===== config.mk =====
export PLATFORM = asap7
export DESIGN_NAME = uart_char_rx_flat
export DESIGN_NICKNAME = d
export VERILOG_FILES = /design/src/rtl/uart_char_rx_if.sv /design/src/rtl/uart_char_rx.sv /design/src/flat_wrapper.sv
export SDC_FILE = /design/constraint.sdc
export NUM_CORES = 1
export LEC_CHECK = 0
export ABC_AREA = 1
export BUFFER_PORTS_ARGS = -buffer_cell BUFx2_ASAP7_75t_R
export CAP_MARGIN = 10
export CORE_MARGIN = 2
export CORE_UTILIZATION = 45
export CORNER = WC
export CTS_BUF_LIST = BUFx8_ASAP7_75t_R
export CTS_CLUSTER_DIAMETER = 30
export DETAILED_ROUTE_END_ITERATION = 12
export PLACE_DENSITY = 0.62
export SLEW_MARGIN = 10
export SYNTH_ARGS = -nofsm -noshare
export SYNTH_HDL_FRONTEND = slang
export SYNTH_SLANG_ARGS = --single-unit

===== constraint.sdc =====
# times in ps, capacitances in fF
create_clock -name clk -period 328 [get_ports clk]
set_clock_uncertainty 5 [all_clocks]
set_input_delay 16.4 -clock clk [delete_from_list [all_inputs] [get_ports clk]]
set_output_delay 16.4 -clock clk [all_outputs]
set_load 2 [all_outputs]

===== src/rtl/uart_char_rx_if.sv =====
// Serial-in / character-out bundle between the UART receiver and its consumer.
// Ports: rx (serial line, idles high), char_out (last good character),
//        enter (fixed-width strobe per good frame), frame_err (sticky bad-stop flag).
interface uart_char_rx_if #(
  parameter int DATA_WIDTH = 8
);
  logic                  rx;
  logic [DATA_WIDTH-1:0] char_out;
  logic                  enter;
  logic                  frame_err;

  // master: the receiver; slave: the line driver / character consumer
  modport master (input rx, output char_out, output enter, output frame_err);
  modport slave  (output rx, input char_out, input enter, input frame_err);
endinterface


===== src/rtl/uart_char_rx.sv =====
// 8N1-style UART receiver producing a held character plus an enter strobe.
// Ports: clk, reset_n (synchronous, active-low), bus (uart_char_rx_if.master).
// Latency: rx fall to enter rise = 2 + HALF + (DATA_WIDTH+1)*CLKS_PER_BIT cycles; no backpressure.
module uart_char_rx #(
  parameter int CLKS_PER_BIT = 868,
  parameter int DATA_WIDTH   = 8,
  parameter int ENTER_CYCLES = 4
) (
  input  logic          clk,
  input  logic          reset_n,
  uart_char_rx_if.master bus
);

  localparam int HALF = CLKS_PER_BIT / 2;
  localparam int CW   = $clog2(CLKS_PER_BIT);
  localparam int IW   = $clog2(DATA_WIDTH + 1);
  localparam int EW   = $clog2(ENTER_CYCLES + 1);

  localparam logic [CW-1:0] CNT_HALF   = CW'(HALF - 1);
  localparam logic [CW-1:0] CNT_LAST   = CW'(CLKS_PER_BIT - 1);
  localparam logic [IW-1:0] IDX_LAST   = IW'(DATA_WIDTH - 1);
  localparam logic [EW-1:0] ENTER_LOAD = EW'(ENTER_CYCLES);

  typedef enum logic [2:0] {
    IDLE  = 3'd0,
    START = 3'd1,
    DATA  = 3'd2,
    STOP  = 3'd3,
    BRK   = 3'd4
  } state_t;

  state_t                state_q, state_nxt;
  logic                  rx_m, rx_s;
  logic [CW-1:0]         cnt;
  logic [IW-1:0]         idx;
  logic [DATA_WIDTH-1:0] sreg;
  logic [DATA_WIDTH-1:0] char_q;
  logic                  err_q;
  logic [EW-1:0]         enter_cnt;

  logic half_hit, bit_hit, last_bit;
  logic cnt_clr, cnt_inc, idx_clr, shift_en, frame_ok, frame_bad;

  assign half_hit = (cnt == CNT_HALF);
  assign bit_hit  = (cnt == CNT_LAST);
  assign last_bit = (idx == IDX_LAST);

  // Two-flop synchronizer; resets to the idle (high) line level.
  always_ff @(posedge clk) begin
    if (!reset_n) begin
      rx_m <= 1'b1;
      rx_s <= 1'b1;
    end else begin
      rx_m <= bus.rx;
      rx_s <= rx_m;
    end
  end

  always_ff @(posedge clk) begin
    if (!reset_n) state_q <= IDLE;
    else          state_q <= state_nxt;
  end

  always_comb begin
    state_nxt = state_q;
    case (state_q)
      IDLE:    if (!rx_s) state_nxt = START;
      START:   if (half_hit) state_nxt = rx_s ? IDLE : DATA;
      DATA:    if (bit_hit && last_bit) state_nxt = STOP;
      STOP:    if (bit_hit) state_nxt = rx_s ? IDLE : BRK;
      // A held-low line must go high before a new start bit can count.
      BRK:     if (rx_s) state_nxt = IDLE;
      default: state_nxt = IDLE;
    endcase
  end

  always_comb begin
    cnt_clr   = 1'b0;
    cnt_inc   = 1'b0;
    idx_clr   = 1'b0;
    shift_en  = 1'b0;
    frame_ok  = 1'b0;
    frame_bad = 1'b0;
    case (state_q)
      START: begin
        if (half_hit) begin
          cnt_clr = 1'b1;
          idx_clr = 1'b1;
        end else begin
          cnt_inc = 1'b1;
        end
      end
      DATA: begin
        if (bit_hit) begin
          cnt_clr  = 1'b1;
          shift_en = 1'b1;
        end else begin
          cnt_inc = 1'b1;
        end
      end
      STOP: begin
        if (bit_hit) begin
          cnt_clr   = 1'b1;
          frame_ok  = rx_s;
          frame_bad = !rx_s;
        end else begin
          cnt_inc = 1'b1;
        end
      end
      default: cnt_clr = 1'b1;
    endcase
  end

  always_ff @(posedge clk) begin
    if (!reset_n) begin
      cnt       <= '0;
      idx       <= '0;
      sreg      <= '0;
      char_q    <= '0;
      err_q     <= 1'b0;
      enter_cnt <= '0;
    end else begin
      if (cnt_clr)      cnt <= '0;
      else if (cnt_inc) cnt <= cnt + 1'b1;

      if (idx_clr)       idx <= '0;
      else if (shift_en) idx <= idx + 1'b1;

      // LSB arrives first, so bits enter at the MSB and walk down to bit 0.
      if (shift_en) sreg <= {rx_s, sreg[DATA_WIDTH-1:1]};

      // The enter counter runs independently so the FSM can take the next
      // start bit while the strobe is still high.
      if (frame_ok) begin
        char_q    <= sreg;
        err_q     <= 1'b0;
        enter_cnt <= ENTER_LOAD;
      end else begin
        if (frame_bad)        err_q     <= 1'b1;
        if (enter_cnt != '0)  enter_cnt <= enter_cnt - 1'b1;
      end
    end
  end

  assign bus.char_out  = char_q;
  assign bus.frame_err = err_q;
  assign bus.enter     = (enter_cnt != '0);

endmodule


===== src/flat_wrapper.sv =====
// flat-port wrapper written by rule: the top's interface ports become plain ports
module uart_char_rx_flat 
#(
  parameter int CLKS_PER_BIT = 868,
  parameter int DATA_WIDTH   = 8,
  parameter int ENTER_CYCLES = 4
)
  (clk, reset_n, bus_rx, bus_char_out, bus_enter, bus_frame_err);
  uart_char_rx_if #(.DATA_WIDTH(DATA_WIDTH)) bus_i ();
  input  logic clk;
  input  logic reset_n;
  input wire logic [$bits(bus_i.rx)-1:0] bus_rx;
  output wire logic [$bits(bus_i.char_out)-1:0] bus_char_out;
  output wire logic [$bits(bus_i.enter)-1:0] bus_enter;
  output wire logic [$bits(bus_i.frame_err)-1:0] bus_frame_err;
  assign bus_i.rx = bus_rx;
  assign bus_char_out = bus_i.char_out;
  assign bus_enter = bus_i.enter;
  assign bus_frame_err = bus_i.frame_err;
  uart_char_rx #(.CLKS_PER_BIT(CLKS_PER_BIT), .DATA_WIDTH(DATA_WIDTH), .ENTER_CYCLES(ENTER_CYCLES)) u_core (.clk(clk), .reset_n(reset_n), .bus(bus_i));
endmodule

==> Word-level counts from Yosys, hierarchy flattened <==
Index checks and enable logic that the tools add are counted.
{ "op_classes": {"eq_ne": 12, "addsub": 3, "muxes": 22, "bitwise": 1, "reduce_logical": 10} }
{ "op_table": {"columns": ["cell", "count"], "rows": [
  ["two-way mux 3 bit", 8],
  ["case mux 3 bit (5 select lines)", 1],
  ["adder 10 x 1 -> 10 bit, second input constant", 1],
  ["equality test 10 bit, second input constant", 1],
  ["equality test 10 x 9 -> 1 bit, second input constant", 1],
  ["two-way mux 1 bit", 10],
  ["!= test 2 x 1 -> 1 bit, second input constant", 4],
  ["OR reduction 2 bit", 4],
  ["equality test 3 x 2 -> 1 bit, second input constant", 2],
  ["AND reduction 5 bit", 1],
  ["adder 4 x 1 -> 4 bit, second input constant", 1],
  ["equality test 4 x 3 -> 1 bit, second input constant", 1],
  ["case mux 1 bit (2 select lines)", 2],
  ["equality test 3 x 1 -> 1 bit, second input constant", 1],
  ["equality test 3 bit, second input constant", 1],
  ["logical NOT 3 bit", 1],
  ["nonzero test 3 bit", 1],
  ["subtractor 3 x 1 -> 3 bit, second input constant", 1],
  ["two-way mux 2 bit", 1],
  ["!= test 2 bit, second input constant", 1],
  ["nonzero test 2 bit", 1],
  ["logical AND 1 bit", 1],
  ["logical NOT 1 bit", 1],
  ["NOT 1 bit", 1]
]} }
{ "totals": {"output_inout_bits": 10, "register_bits": 39} }

==> Longest topological paths before layout <==
Gate-level depths: netlist of the first run.
{ "depth": {"ltp_word": 4, "mapped_depth": 9, "depth_no_buf": 7} }

==> Worst setup path after synthesis of the first run <==
No wires, ideal clock.
{ "synth_timing": {"path_type": "register -> register", "startpoint": "register u_core.cnt[0]", "endpoint": "register u_core.cnt[7]", "setup_ps": 29.2, "path_stages_with_launch": 8, "arrival_time_ps": 343.0, "path_buffers": 0, "t_required_ps": 293.8, "path_slack_ps": -49.2, "path_cell_list": "DFFHQNx1 > NOR2x2 > NAND2x1 > NOR2x1 > NAND2x1 > NOR2x1 > XOR2x2 > NOR2x1"} }
{ "synth_between": {"elab_chain_len": 4, "word_cells_on_any_way": 10, "cone_classes": "add/sub (1); eq/ne (2); mux (6); reduce/logical (1)"} }
{ "synth_lines": {"columns": ["element", "line_no", "rtl"], "rows": [
  ["start, declared", "uart_char_rx.sv:34", "logic [CW-1:0] cnt;"],
  ["start signal, assigned", "uart_char_rx.sv:124", "else if (cnt_inc) cnt <= cnt + 1'b1;"],
  ["equality test 10 x 9 -> 1 bit or equality test 10 bit (tied branches)", "uart_char_rx.sv:44, uart_char_rx.sv:45", null],
  ["two-way mux 1 bit, on equally long branches", "uart_char_rx.sv:86, uart_char_rx.sv:94, uart_char_rx.sv:102", null],
  ["case mux 1 bit (2 select lines)", "uart_char_rx.sv:84", "case (state_q)"],
  ["OR reduction 2 bit (no source line)", null, null]
]} }
Several ways; a longest one is shown, not always the timed one.
A chain may end at the register's enable or synchronous reset.

==> Worst setup path in the final report of the first run <==
{ "layout_timing": {"startpoint": "register u_core.cnt[4]", "endpoint": "register u_core.cnt[8]"} }
The elaborated chain is that of the path after synthesis.

==> metrics.yaml, run 1 <==
yosys:
  synth.top_cell.area_share: 0.377
  synthTopCellsByCount: "DFFHQNx1, INVx1, NOR2x1"
  ys_seq_area_frac: 0.377
  yosysWarnings: 1
  ys_types: 28
  synth.most_common_cell: "DFFHQNx1"
  syn_area_um2: 30.2
  syn-num-nets: 232
  yosysTopAreaCell: "DFFHQNx1"
  syn_avg_cell_area_um2: 0.132
  synthFlopType: "DFFHQNx1"
  synthCells: 229
  synth-seq-cells: 39
  ys_top_cells_by_area: "DFFHQNx1, OAI21x1, AOI21x1, NOR2x1, NAND3x1"
  synth-async-reset-ratio: 0
placed_design:
  gp_congestion: 0.536
  placed_area_um2: 35.4
  io_buffers: 12
  dp_hpwl_um: 356
  pre_cts_ws_ps: -30.6
sta:
  setup_tns_ps: -495
  worst_pin_slew_ps: 97.9
  finalSetupViolations: 34
  fmax_mhz: 2850
  fin_ws_ps: -22.6
  finalCritPeriodShare: 1.07
  finalHoldViolations: 0
  maxSlewViolCount: 0
  rsz0062_at_grt: "true"
  min_period_ps: 351
  slew_headroom: 0.694
clock_tree:
  cts.clk_slew.worst_paths_ps: 27
  cts-htree-levels: 2
  cts_buffers: 5
  clock_latency_ps: 69
  root_buffer: "BUFx8"
  cts_buffer_depth: 2
  cts_sinks: 39
  cts_tree: "done"
power_and_ir_drop:
  seqPwrFrac: 0.423
  switchingPower_uw: 89.7
  power_frac_comb: 0.274
  p_int_uw: 202
  power_leakage_nw: 491
  switching_share: 0.307
  ir_worst_vdd_uv: 2620
  power_uw: 292
  clkPwrFrac: 0.303
  powerDensity_mw_per_mm2: 7750
drt:
  wl_m4_um: 19
  first_pass_iters: 2
  viasPerCell: 5.45
  routed_wl_um: 460
  wl_m2_um: 208
  ant_nets: 0
  wl_m3_um: 221
  wire_per_inst_um: 1.33
  initialDrtViolationCount: 35
  drc_errors: 0
  vias: 1885
critical_path:
  cp_data_arrival_time_ps: 395
  cp-start-kind: "flop"
  cp_max_fo: 10
  regToRegSetupSlack_ps: -23
  cp-end-kind: "flop"
  cpLargestDelayFamily: "flip-flops"
  crit_chain: "INVx1 > NOR2x1 > NAND3x1 > OAI21x1 > AO21x1 > BUFx6f > AOI211x1"
  max_stage_delay_ps: 99
  crit_required_ps: 373
  crit_type: "flop to flop"
  cp_slowest_cell: "DFFHQNx1"
  critPathBufInv: 2
layout:
  insertedDiodeCount: 0
  fin_util: 0.594
  final_nets: 290
  syn2layout_area_growth_pct: 24.9
  fin_area_um2: 37.7
  drive_above_1_share: 0.378
status:
  status: "finished, violations left"
  violations: "setup timing"
die:
  initial_core_util: 0.476
  die_w_um: 12.2
  die-height_um: 12.2
  fp.coreArea_um2: 63.4
  std_cell_rows: 29
  die_area_um2: 149
  ios: 13
grt:
  grt_overflow: 0
  grtUsageTotal: 0.0399
  grt_pass1_wl_um: 795
  grt_start_max_net_pins: 17
  grt_pass1_vias: 1871
job:
  drv_cap: 0
hold_path:
  hold_class: "input port to flop"
## cell families after synthesis
family,count (synthesis),synth area share
compound gates,55,0.210
xor+xnor,11,0.0585
buf+inv,47,0.0957
flops,39,0.377
simple gates,77,0.259
## registers in the layout (all words and copies together) (netlist names)
name,count
u_core.idx,4
u_core.bus.frame_err,1
u_core.cnt,10
u_core.enter_cnt,3
u_core.bus.char_out,8
u_core.state_q,3
u_core.sreg,8
u_core.rx_m,1
u_core.rx_s,1
## area by class of cell
type                            instances  area [µm²]
Multi-Input combinational cell        144        16.7
Timing Repair Buffer                   60        4.97
Clock inverter                          3       0.292
Clock buffer                            5       0.875
Sequential cell                        39        11.4
Tap cell                               58        1.69
Fill cell                             355        25.7
Inverter                               37        1.79
## final timing paths
kind	from	endpoint	cells after the start
max reg2reg	u_core.cnt[4]	u_core.cnt[8]	7
min	bus_rx	u_core.rx_m	3
max	u_core.cnt[4]	u_core.cnt[8]	7
min reg2reg	u_core.rx_m	u_core.rx_s	1
## tightest hold or removal path, cell delays in order
cell and delay [ps]:
BUFx2 23, BUFx2 26, OR2x2 33
## power by group through the flow
stage | clock network, mW | registers (mW) | logic (mW)
finish | 0.0886 | 0.123 | 0.0801
detailed placement | 0 | 0.128 | 0.0715
global placement | 0 | 0.128 | 0.0719
floorplan | 0 | 0.130 | 0.0549
CTS | 0.0904 | 0.124 | 0.0732
global route | 0.0939 | 0.124 | 0.0839
## cells in the final DEF (no fill, tap or decap), types with 2 or more instances in the layout
master and n:
OA21x2 2, BUFx3 6, BUFx6f 7, INVx4 2, OAI21x1 26, BUFx2 47
AO21x1 3, AND2x2 7, AOI21x1 22, XOR2x2 8, INVx1 32, DFFHQNx1 39
NAND2x2 4, NOR2x1 26, BUFx8 5, AND4x1 3, INVx5 2, NAND3x1 9
XNOR2x2 3, OR3x1 2, NAND2x1 14, NOR2x2 6, INVx2 2
## metal layers
layer  share of wire  up-vias  track usage
M4             0.041       13       0.0157
M7                 0        -            0
M6                 0        0            0
M2              0.45     1000       0.0907
M1                 -      833            -
M3              0.48       39       0.0769
M5             0.022        0       0.0106
## per-stage QoR
step / cells / hold slack [ps]
after floorplan: 229 / 28.4
after global placement: 332 / 54.4
after detailed placement: 332 / 54.4
after CTS: 342 / 2.16
after global routing: 346 / 3.58
final: 346 / 2.36
## what timing repair did
item,in CTS,in global routing
hold buffers,1,0
pin swaps,4,11
setup buffers,1,2
resized for setup,9,6
endpoints found under the hold margin,1,0
endpoints found under the setup margin,37,37
cloned,0,2
(Power assumes the default switching activity.)
==> inputs of run 2 (changes only) <==
--- a/config.mk
+++ b/config.mk
@@ -14,7 +14,7 @@
 export CTS_BUF_LIST = BUFx8_ASAP7_75t_R
 export CTS_CLUSTER_DIAMETER = 30
 export DETAILED_ROUTE_END_ITERATION = 12
-export PLACE_DENSITY = 0.62
+export PLACE_DENSITY = 0.6
 export SLEW_MARGIN = 10
 export SYNTH_ARGS = -nofsm -noshare
 export SYNTH_HDL_FRONTEND = slang
==> constraint.sdc (replaced) <==
# times in ps, capacitances in fF
create_clock -name clk -period 440 [get_ports clk]
set_clock_uncertainty 5 [all_clocks]
set_input_delay 22 -clock clk [delete_from_list [all_inputs] [get_ports clk]]
set_output_delay 22 -clock clk [all_outputs]
set_load 2 [all_outputs]
==> metrics.yaml, run 2 (synthesized netlist as in run 1, its figures left out) <==
die:
  fp.coreArea_um2: 63.4
  die_w_um: 12.2
  std_cell_rows: 29
  initial_core_util: 0.476
  ios: 13
  die-height_um: 12.2
  die_area_um2: 149
clock_tree:
  cts.clk_slew.worst_paths_ps: 23
  clock_latency_ps: 67
  cts_buffer_depth: 2
  cts_resized: 0
  cts_setup_buffers: 0
  cts_buffers: 5
  cts_tree: "done"
  cts_sinks: 39
  hold_buffers: 1
  root_buffer: "BUFx8"
  cts-htree-levels: 2
layout:
  largest_reg_flops: 10
  final_nets: 249
  regArea_um2: 11.4
  multi_input_area_um2: 15.9
  drive_above_1_share: 0.227
  nFillCells: 371
  instances_no_fill: 305
  largest_register: "u_core.cnt"
  mostFrequentLayoutCells: "DFFHQNx1, INVx1, NOR2x1"
  syn2layout_area_growth_pct: 10.4
  layout_commonest_cell: "DFFHQNx1"
  insertedDiodeCount: 0
power_and_ir_drop:
  powerDensity_mw_per_mm2: 5940
  ir_worst_vdd_uv: 2000
  switchingPower_uw: 58.5
  clkPwrFrac: 0.304
  power_leakage_nw: 385
  seqPwrFrac: 0.479
  switching_share: 0.296
  p_int_uw: 139
  power_frac_comb: 0.217
grt:
  grt_overflow: 0
  grt_pass1_wl_um: 746
  grt_start_max_net_pins: 17
  grt_pass1_vias: 1713
  grtUsageTotal: 0.0375
sta:
  maxSlewViolCount: 0
  finalCritPeriodShare: 0.898
  setup_tns_ps: 0
  worst_pin_slew_ps: 178
  finalHoldViolations: 0
  fmax_mhz: 2530
  slew_headroom: 0.445
  finalSetupViolations: 0
  rsz0062_at_grt: "false"
  min_period_ps: 395
critical_path:
  crit_type: "flop to flop"
  r2r_start: "u_core.cnt[0]"
  cp_max_fo: 5
  cpLargestDelayFamily: "simple AND/OR/NAND/NOR gates"
  crit_required_ps: 480
  cp_data_arrival_time_ps: 435
  cp-start-kind: "flop"
  cp_slowest_cell: "DFFHQNx1"
  cp-end-kind: "flop"
  crit_start: "u_core.cnt[0]"
  crit_chain: "NOR2x2 > NAND2x1 > NOR2x1 > NAND2x1 > NOR2x1 > XOR2x2 > NOR2x1"
  cp_common_cell: "NOR2x1"
  critPathBufInv: 0
  max_stage_delay_ps: 107
drt:
  routed_wl_um: 409
  ant_nets: 0
  initialDrtViolationCount: 44
  drc_errors: 0
  viasPerCell: 5.54
  vias: 1690
  first_pass_iters: 2
  wire_per_inst_um: 1.34
placed_design:
  dp_cells: 296
  gp_congestion: 0.543
  dp_hpwl_um: 314
  io_buffers: 12
job:
  drv_cap: 0
hold_path:
  hp-start: "bus_rx"
  hold_class: "input port to flop"
status:
  status: "finished, final reports clean"
run 2: final cells by class:
cell class                      count  share of cell area
Clock buffer                        5              0.0263
Inverter                           37              0.0530
Timing Repair Buffer               20              0.0451
Sequential cell                    39               0.342
Clock inverter                      3             0.00569
Tap cell                           58              0.0508
Multi-Input combinational cell    143               0.478
run 2: path summary, 6_finish.rpt:
check | to | slack, ps | cells past startpoint
worst max-delay path | u_core.cnt[7] | 45 | 7
worst min-delay path | u_core.rx_m | 13 | 3
worst max register to register | u_core.cnt[7] | 45 | 7
worst min register to register | u_core.rx_s | 61 | 1
run 2: tightest hold or removal path: cells and delay by family:
| family | cells | cell delay, ps |
|---|---|---|
| buf+inv | 2 | 49 |
| simple gates | 1 | 33 |
run 2: metal layers:
| metal | up-vias | GRT usage | wire [µm] |
|---|---|---|---|
| M1 | 751 | - | - |
| M2 | 894 | 0.0892 | 194 |
| M3 | 33 | 0.0684 | 183 |
| M4 | 12 | 0.0154 | 23 |
| M5 | 0 | 0.00981 | 7 |
| M6 | 0 | 0 | 0 |
| M7 | - | 0 | 0 |
run 2: through the flow:
stage	worst slack [ps]	instance area [µm²]	total power, mW	hold WS [ps]	util
floorplan	62.8	30.2	0.138	34.0	-
global placement	50.2	32.2	0.141	60.7	0.507
detailed placement	44.2	32.2	0.141	59.8	0.507
CTS	44.3	33.3	0.200	11.4	0.525
global route	24.2	33.3	0.205	10.7	0.525
finish	44.7	33.3	0.198	12.7	0.525
run 2: power by group through the flow:
stage          Combinational, mW  Sequential (mW)  Clock (mW)
6_report                  0.0429           0.0948      0.0602
3_3_place_gp              0.0430           0.0977           0
3_5_place_dp              0.0433           0.0978           0
5_1_grt                   0.0457           0.0952      0.0644
2_1_floorplan             0.0407           0.0971           0
4_1_cts                   0.0436           0.0949      0.0619
==> inputs of run 3 (changes only) <==
==> constraint.sdc (replaced) <==
# times in ps, capacitances in fF
create_clock -name clk -period 510 [get_ports clk]
set_clock_uncertainty 5 [all_clocks]
set_input_delay 25.5 -clock clk [delete_from_list [all_inputs] [get_ports clk]]
set_output_delay 25.5 -clock clk [all_outputs]
set_load 2 [all_outputs]
==> metrics.yaml, run 3 (synthesized netlist as in run 1, its figures left out) <==
clock_tree:
  cts_buffer_depth: 2
  clock_latency_ps: 68
  root_buffer: "BUFx8"
  cts_setup_buffers: 0
  cts_sinks: 39
  cts.clk_slew.worst_paths_ps: 24
  cts_buffers: 5
  cts-htree-levels: 2
  cts_tree: "done"
layout:
  regArea_um2: 11.4
  syn2layout_area_growth_pct: 9.52
  instances_no_fill: 302
  fin_area_um2: 33.0
  largest_register: "u_core.cnt"
  nFillCells: 357
  layout_commonest_cell: "DFFHQNx1"
  insertedDiodeCount: 0
  largest_reg_flops: 10
  final_nets: 246
  multi_input_area_um2: 15.9
  mostFrequentLayoutCells: "DFFHQNx1, INVx1, NOR2x1"
  drive_above_1_share: 0.217
placed_design:
  dp_cells: 293
  gp_congestion: 0.542
  dp_hpwl_um: 315
  pre_cts_ws_ps: 91.0
  placed_area_um2: 31.9
  io_buffers: 12
die:
  die-height_um: 12.2
  die_area_um2: 149
  ios: 13
  die_w_um: 12.2
  initial_core_util: 0.476
  std_cell_rows: 29
  fp.coreArea_um2: 63.4
sta:
  finalSetupViolations: 0
  slew_headroom: 0.468
  maxSlewViolCount: 0
  setup_tns_ps: 0
  finalCritPeriodShare: 0.815
  fin_ws_ps: 94.6
  finalHoldViolations: 0
  worst_pin_slew_ps: 170
  min_period_ps: 415
  rsz0062_at_grt: "false"
  fmax_mhz: 2410
critical_path:
  crit_chain: "INVx3 > NAND2x2 > NOR2x2 > INVx4 > OR3x1 > BUFx2 > NOR2x1 > NOR3x1"
  crit_type: "flop to flop"
  crit_required_ps: 552
  max_stage_delay_ps: 102
  cp_max_fo: 17
  cp_data_arrival_time_ps: 457
  cp-start-kind: "flop"
  cp_slowest_cell: "DFFHQNx1"
  cp-end-kind: "flop"
drt:
  ant_nets: 0
  vias: 1719
  initialDrtViolationCount: 27
  viasPerCell: 5.69
  drc_errors: 0
  routed_wl_um: 415
  first_pass_iters: 2
  wire_per_inst_um: 1.37
grt:
  grtUsageTotal: 0.0369
  grt_pass1_vias: 1547
  grt_start_max_net_pins: 18
  grt_pass1_wl_um: 715
  grt_overflow: 0
power_and_ir_drop:
  ir_worst_vdd_uv: 1550
  power_uw: 171
  power_leakage_nw: 379
  powerDensity_mw_per_mm2: 5170
status:
  status: "finished, final reports clean"
job:
  drv_cap: 0
hold_path:
  hold_class: "input port to flop"
[run 3: power by group]
part           total, mW  switching (mW)  internal [mW]
Combinational     0.0368          0.0213         0.0153
Sequential        0.0817         0.00504         0.0766
Clock             0.0522          0.0246         0.0275
Total              0.171          0.0509          0.119
[run 3: path summary, 6_finish.rpt]
kind	slack, ps	depth (start not counted)	start	end
worst min-delay path	14	3	bus_rx	u_core.rx_m
worst max-delay path	95	8	u_core.state_q[1]	u_core.idx[0]
worst max register to register	95	8	u_core.state_q[1]	u_core.idx[0]
worst min register to register	62	1	u_core.rx_m	u_core.rx_s
[run 3: routing by layer]
metal | part of all wire | wire length (µm) | up-vias | global-route usage
M4 | 0.053 | 22 | 13 | 0.0138
M1 | - | - | 745 | -
M7 | 0 | 0 | - | 0
M5 | 0.019 | 8 | 0 | 0.0123
M2 | 0.46 | 190 | 915 | 0.0883
M3 | 0.47 | 193 | 46 | 0.0657
M6 | 0 | 0 | 0 | 0
[run 3: area by class of cell]
type                            count  area share
Inverter                           37      0.0534
Multi-Input combinational cell    143       0.481
Clock buffer                        5      0.0265
Sequential cell                    39       0.344
Clock inverter                      3     0.00574
Tap cell                           58      0.0512
Timing Repair Buffer               17      0.0375
[run 3: metrics by stage]
step           utilization  hold slack [ps]
4_1_cts              0.521             13.1
3_5_place_dp         0.503             63.3
2_1_floorplan            -             37.5
5_1_grt              0.521             11.8
6_report             0.521             14.2
3_3_place_gp         0.503             63.2
[run 3: worst max-delay path, delay by kind of cell (launching register included)]
kind / cells / cell delay, ps
AND/OR/NAND/NOR: 5 / 162
buffers and inverters: 3 / 123
flip-flops: 1 / 102
[run 3: repair_timing]
| item | CTS | global route |
|---|---|---|
| resized for setup | 0 | 0 |
| endpoints found under the hold margin | 1 | 0 |
| hold buffers | 1 | 0 |
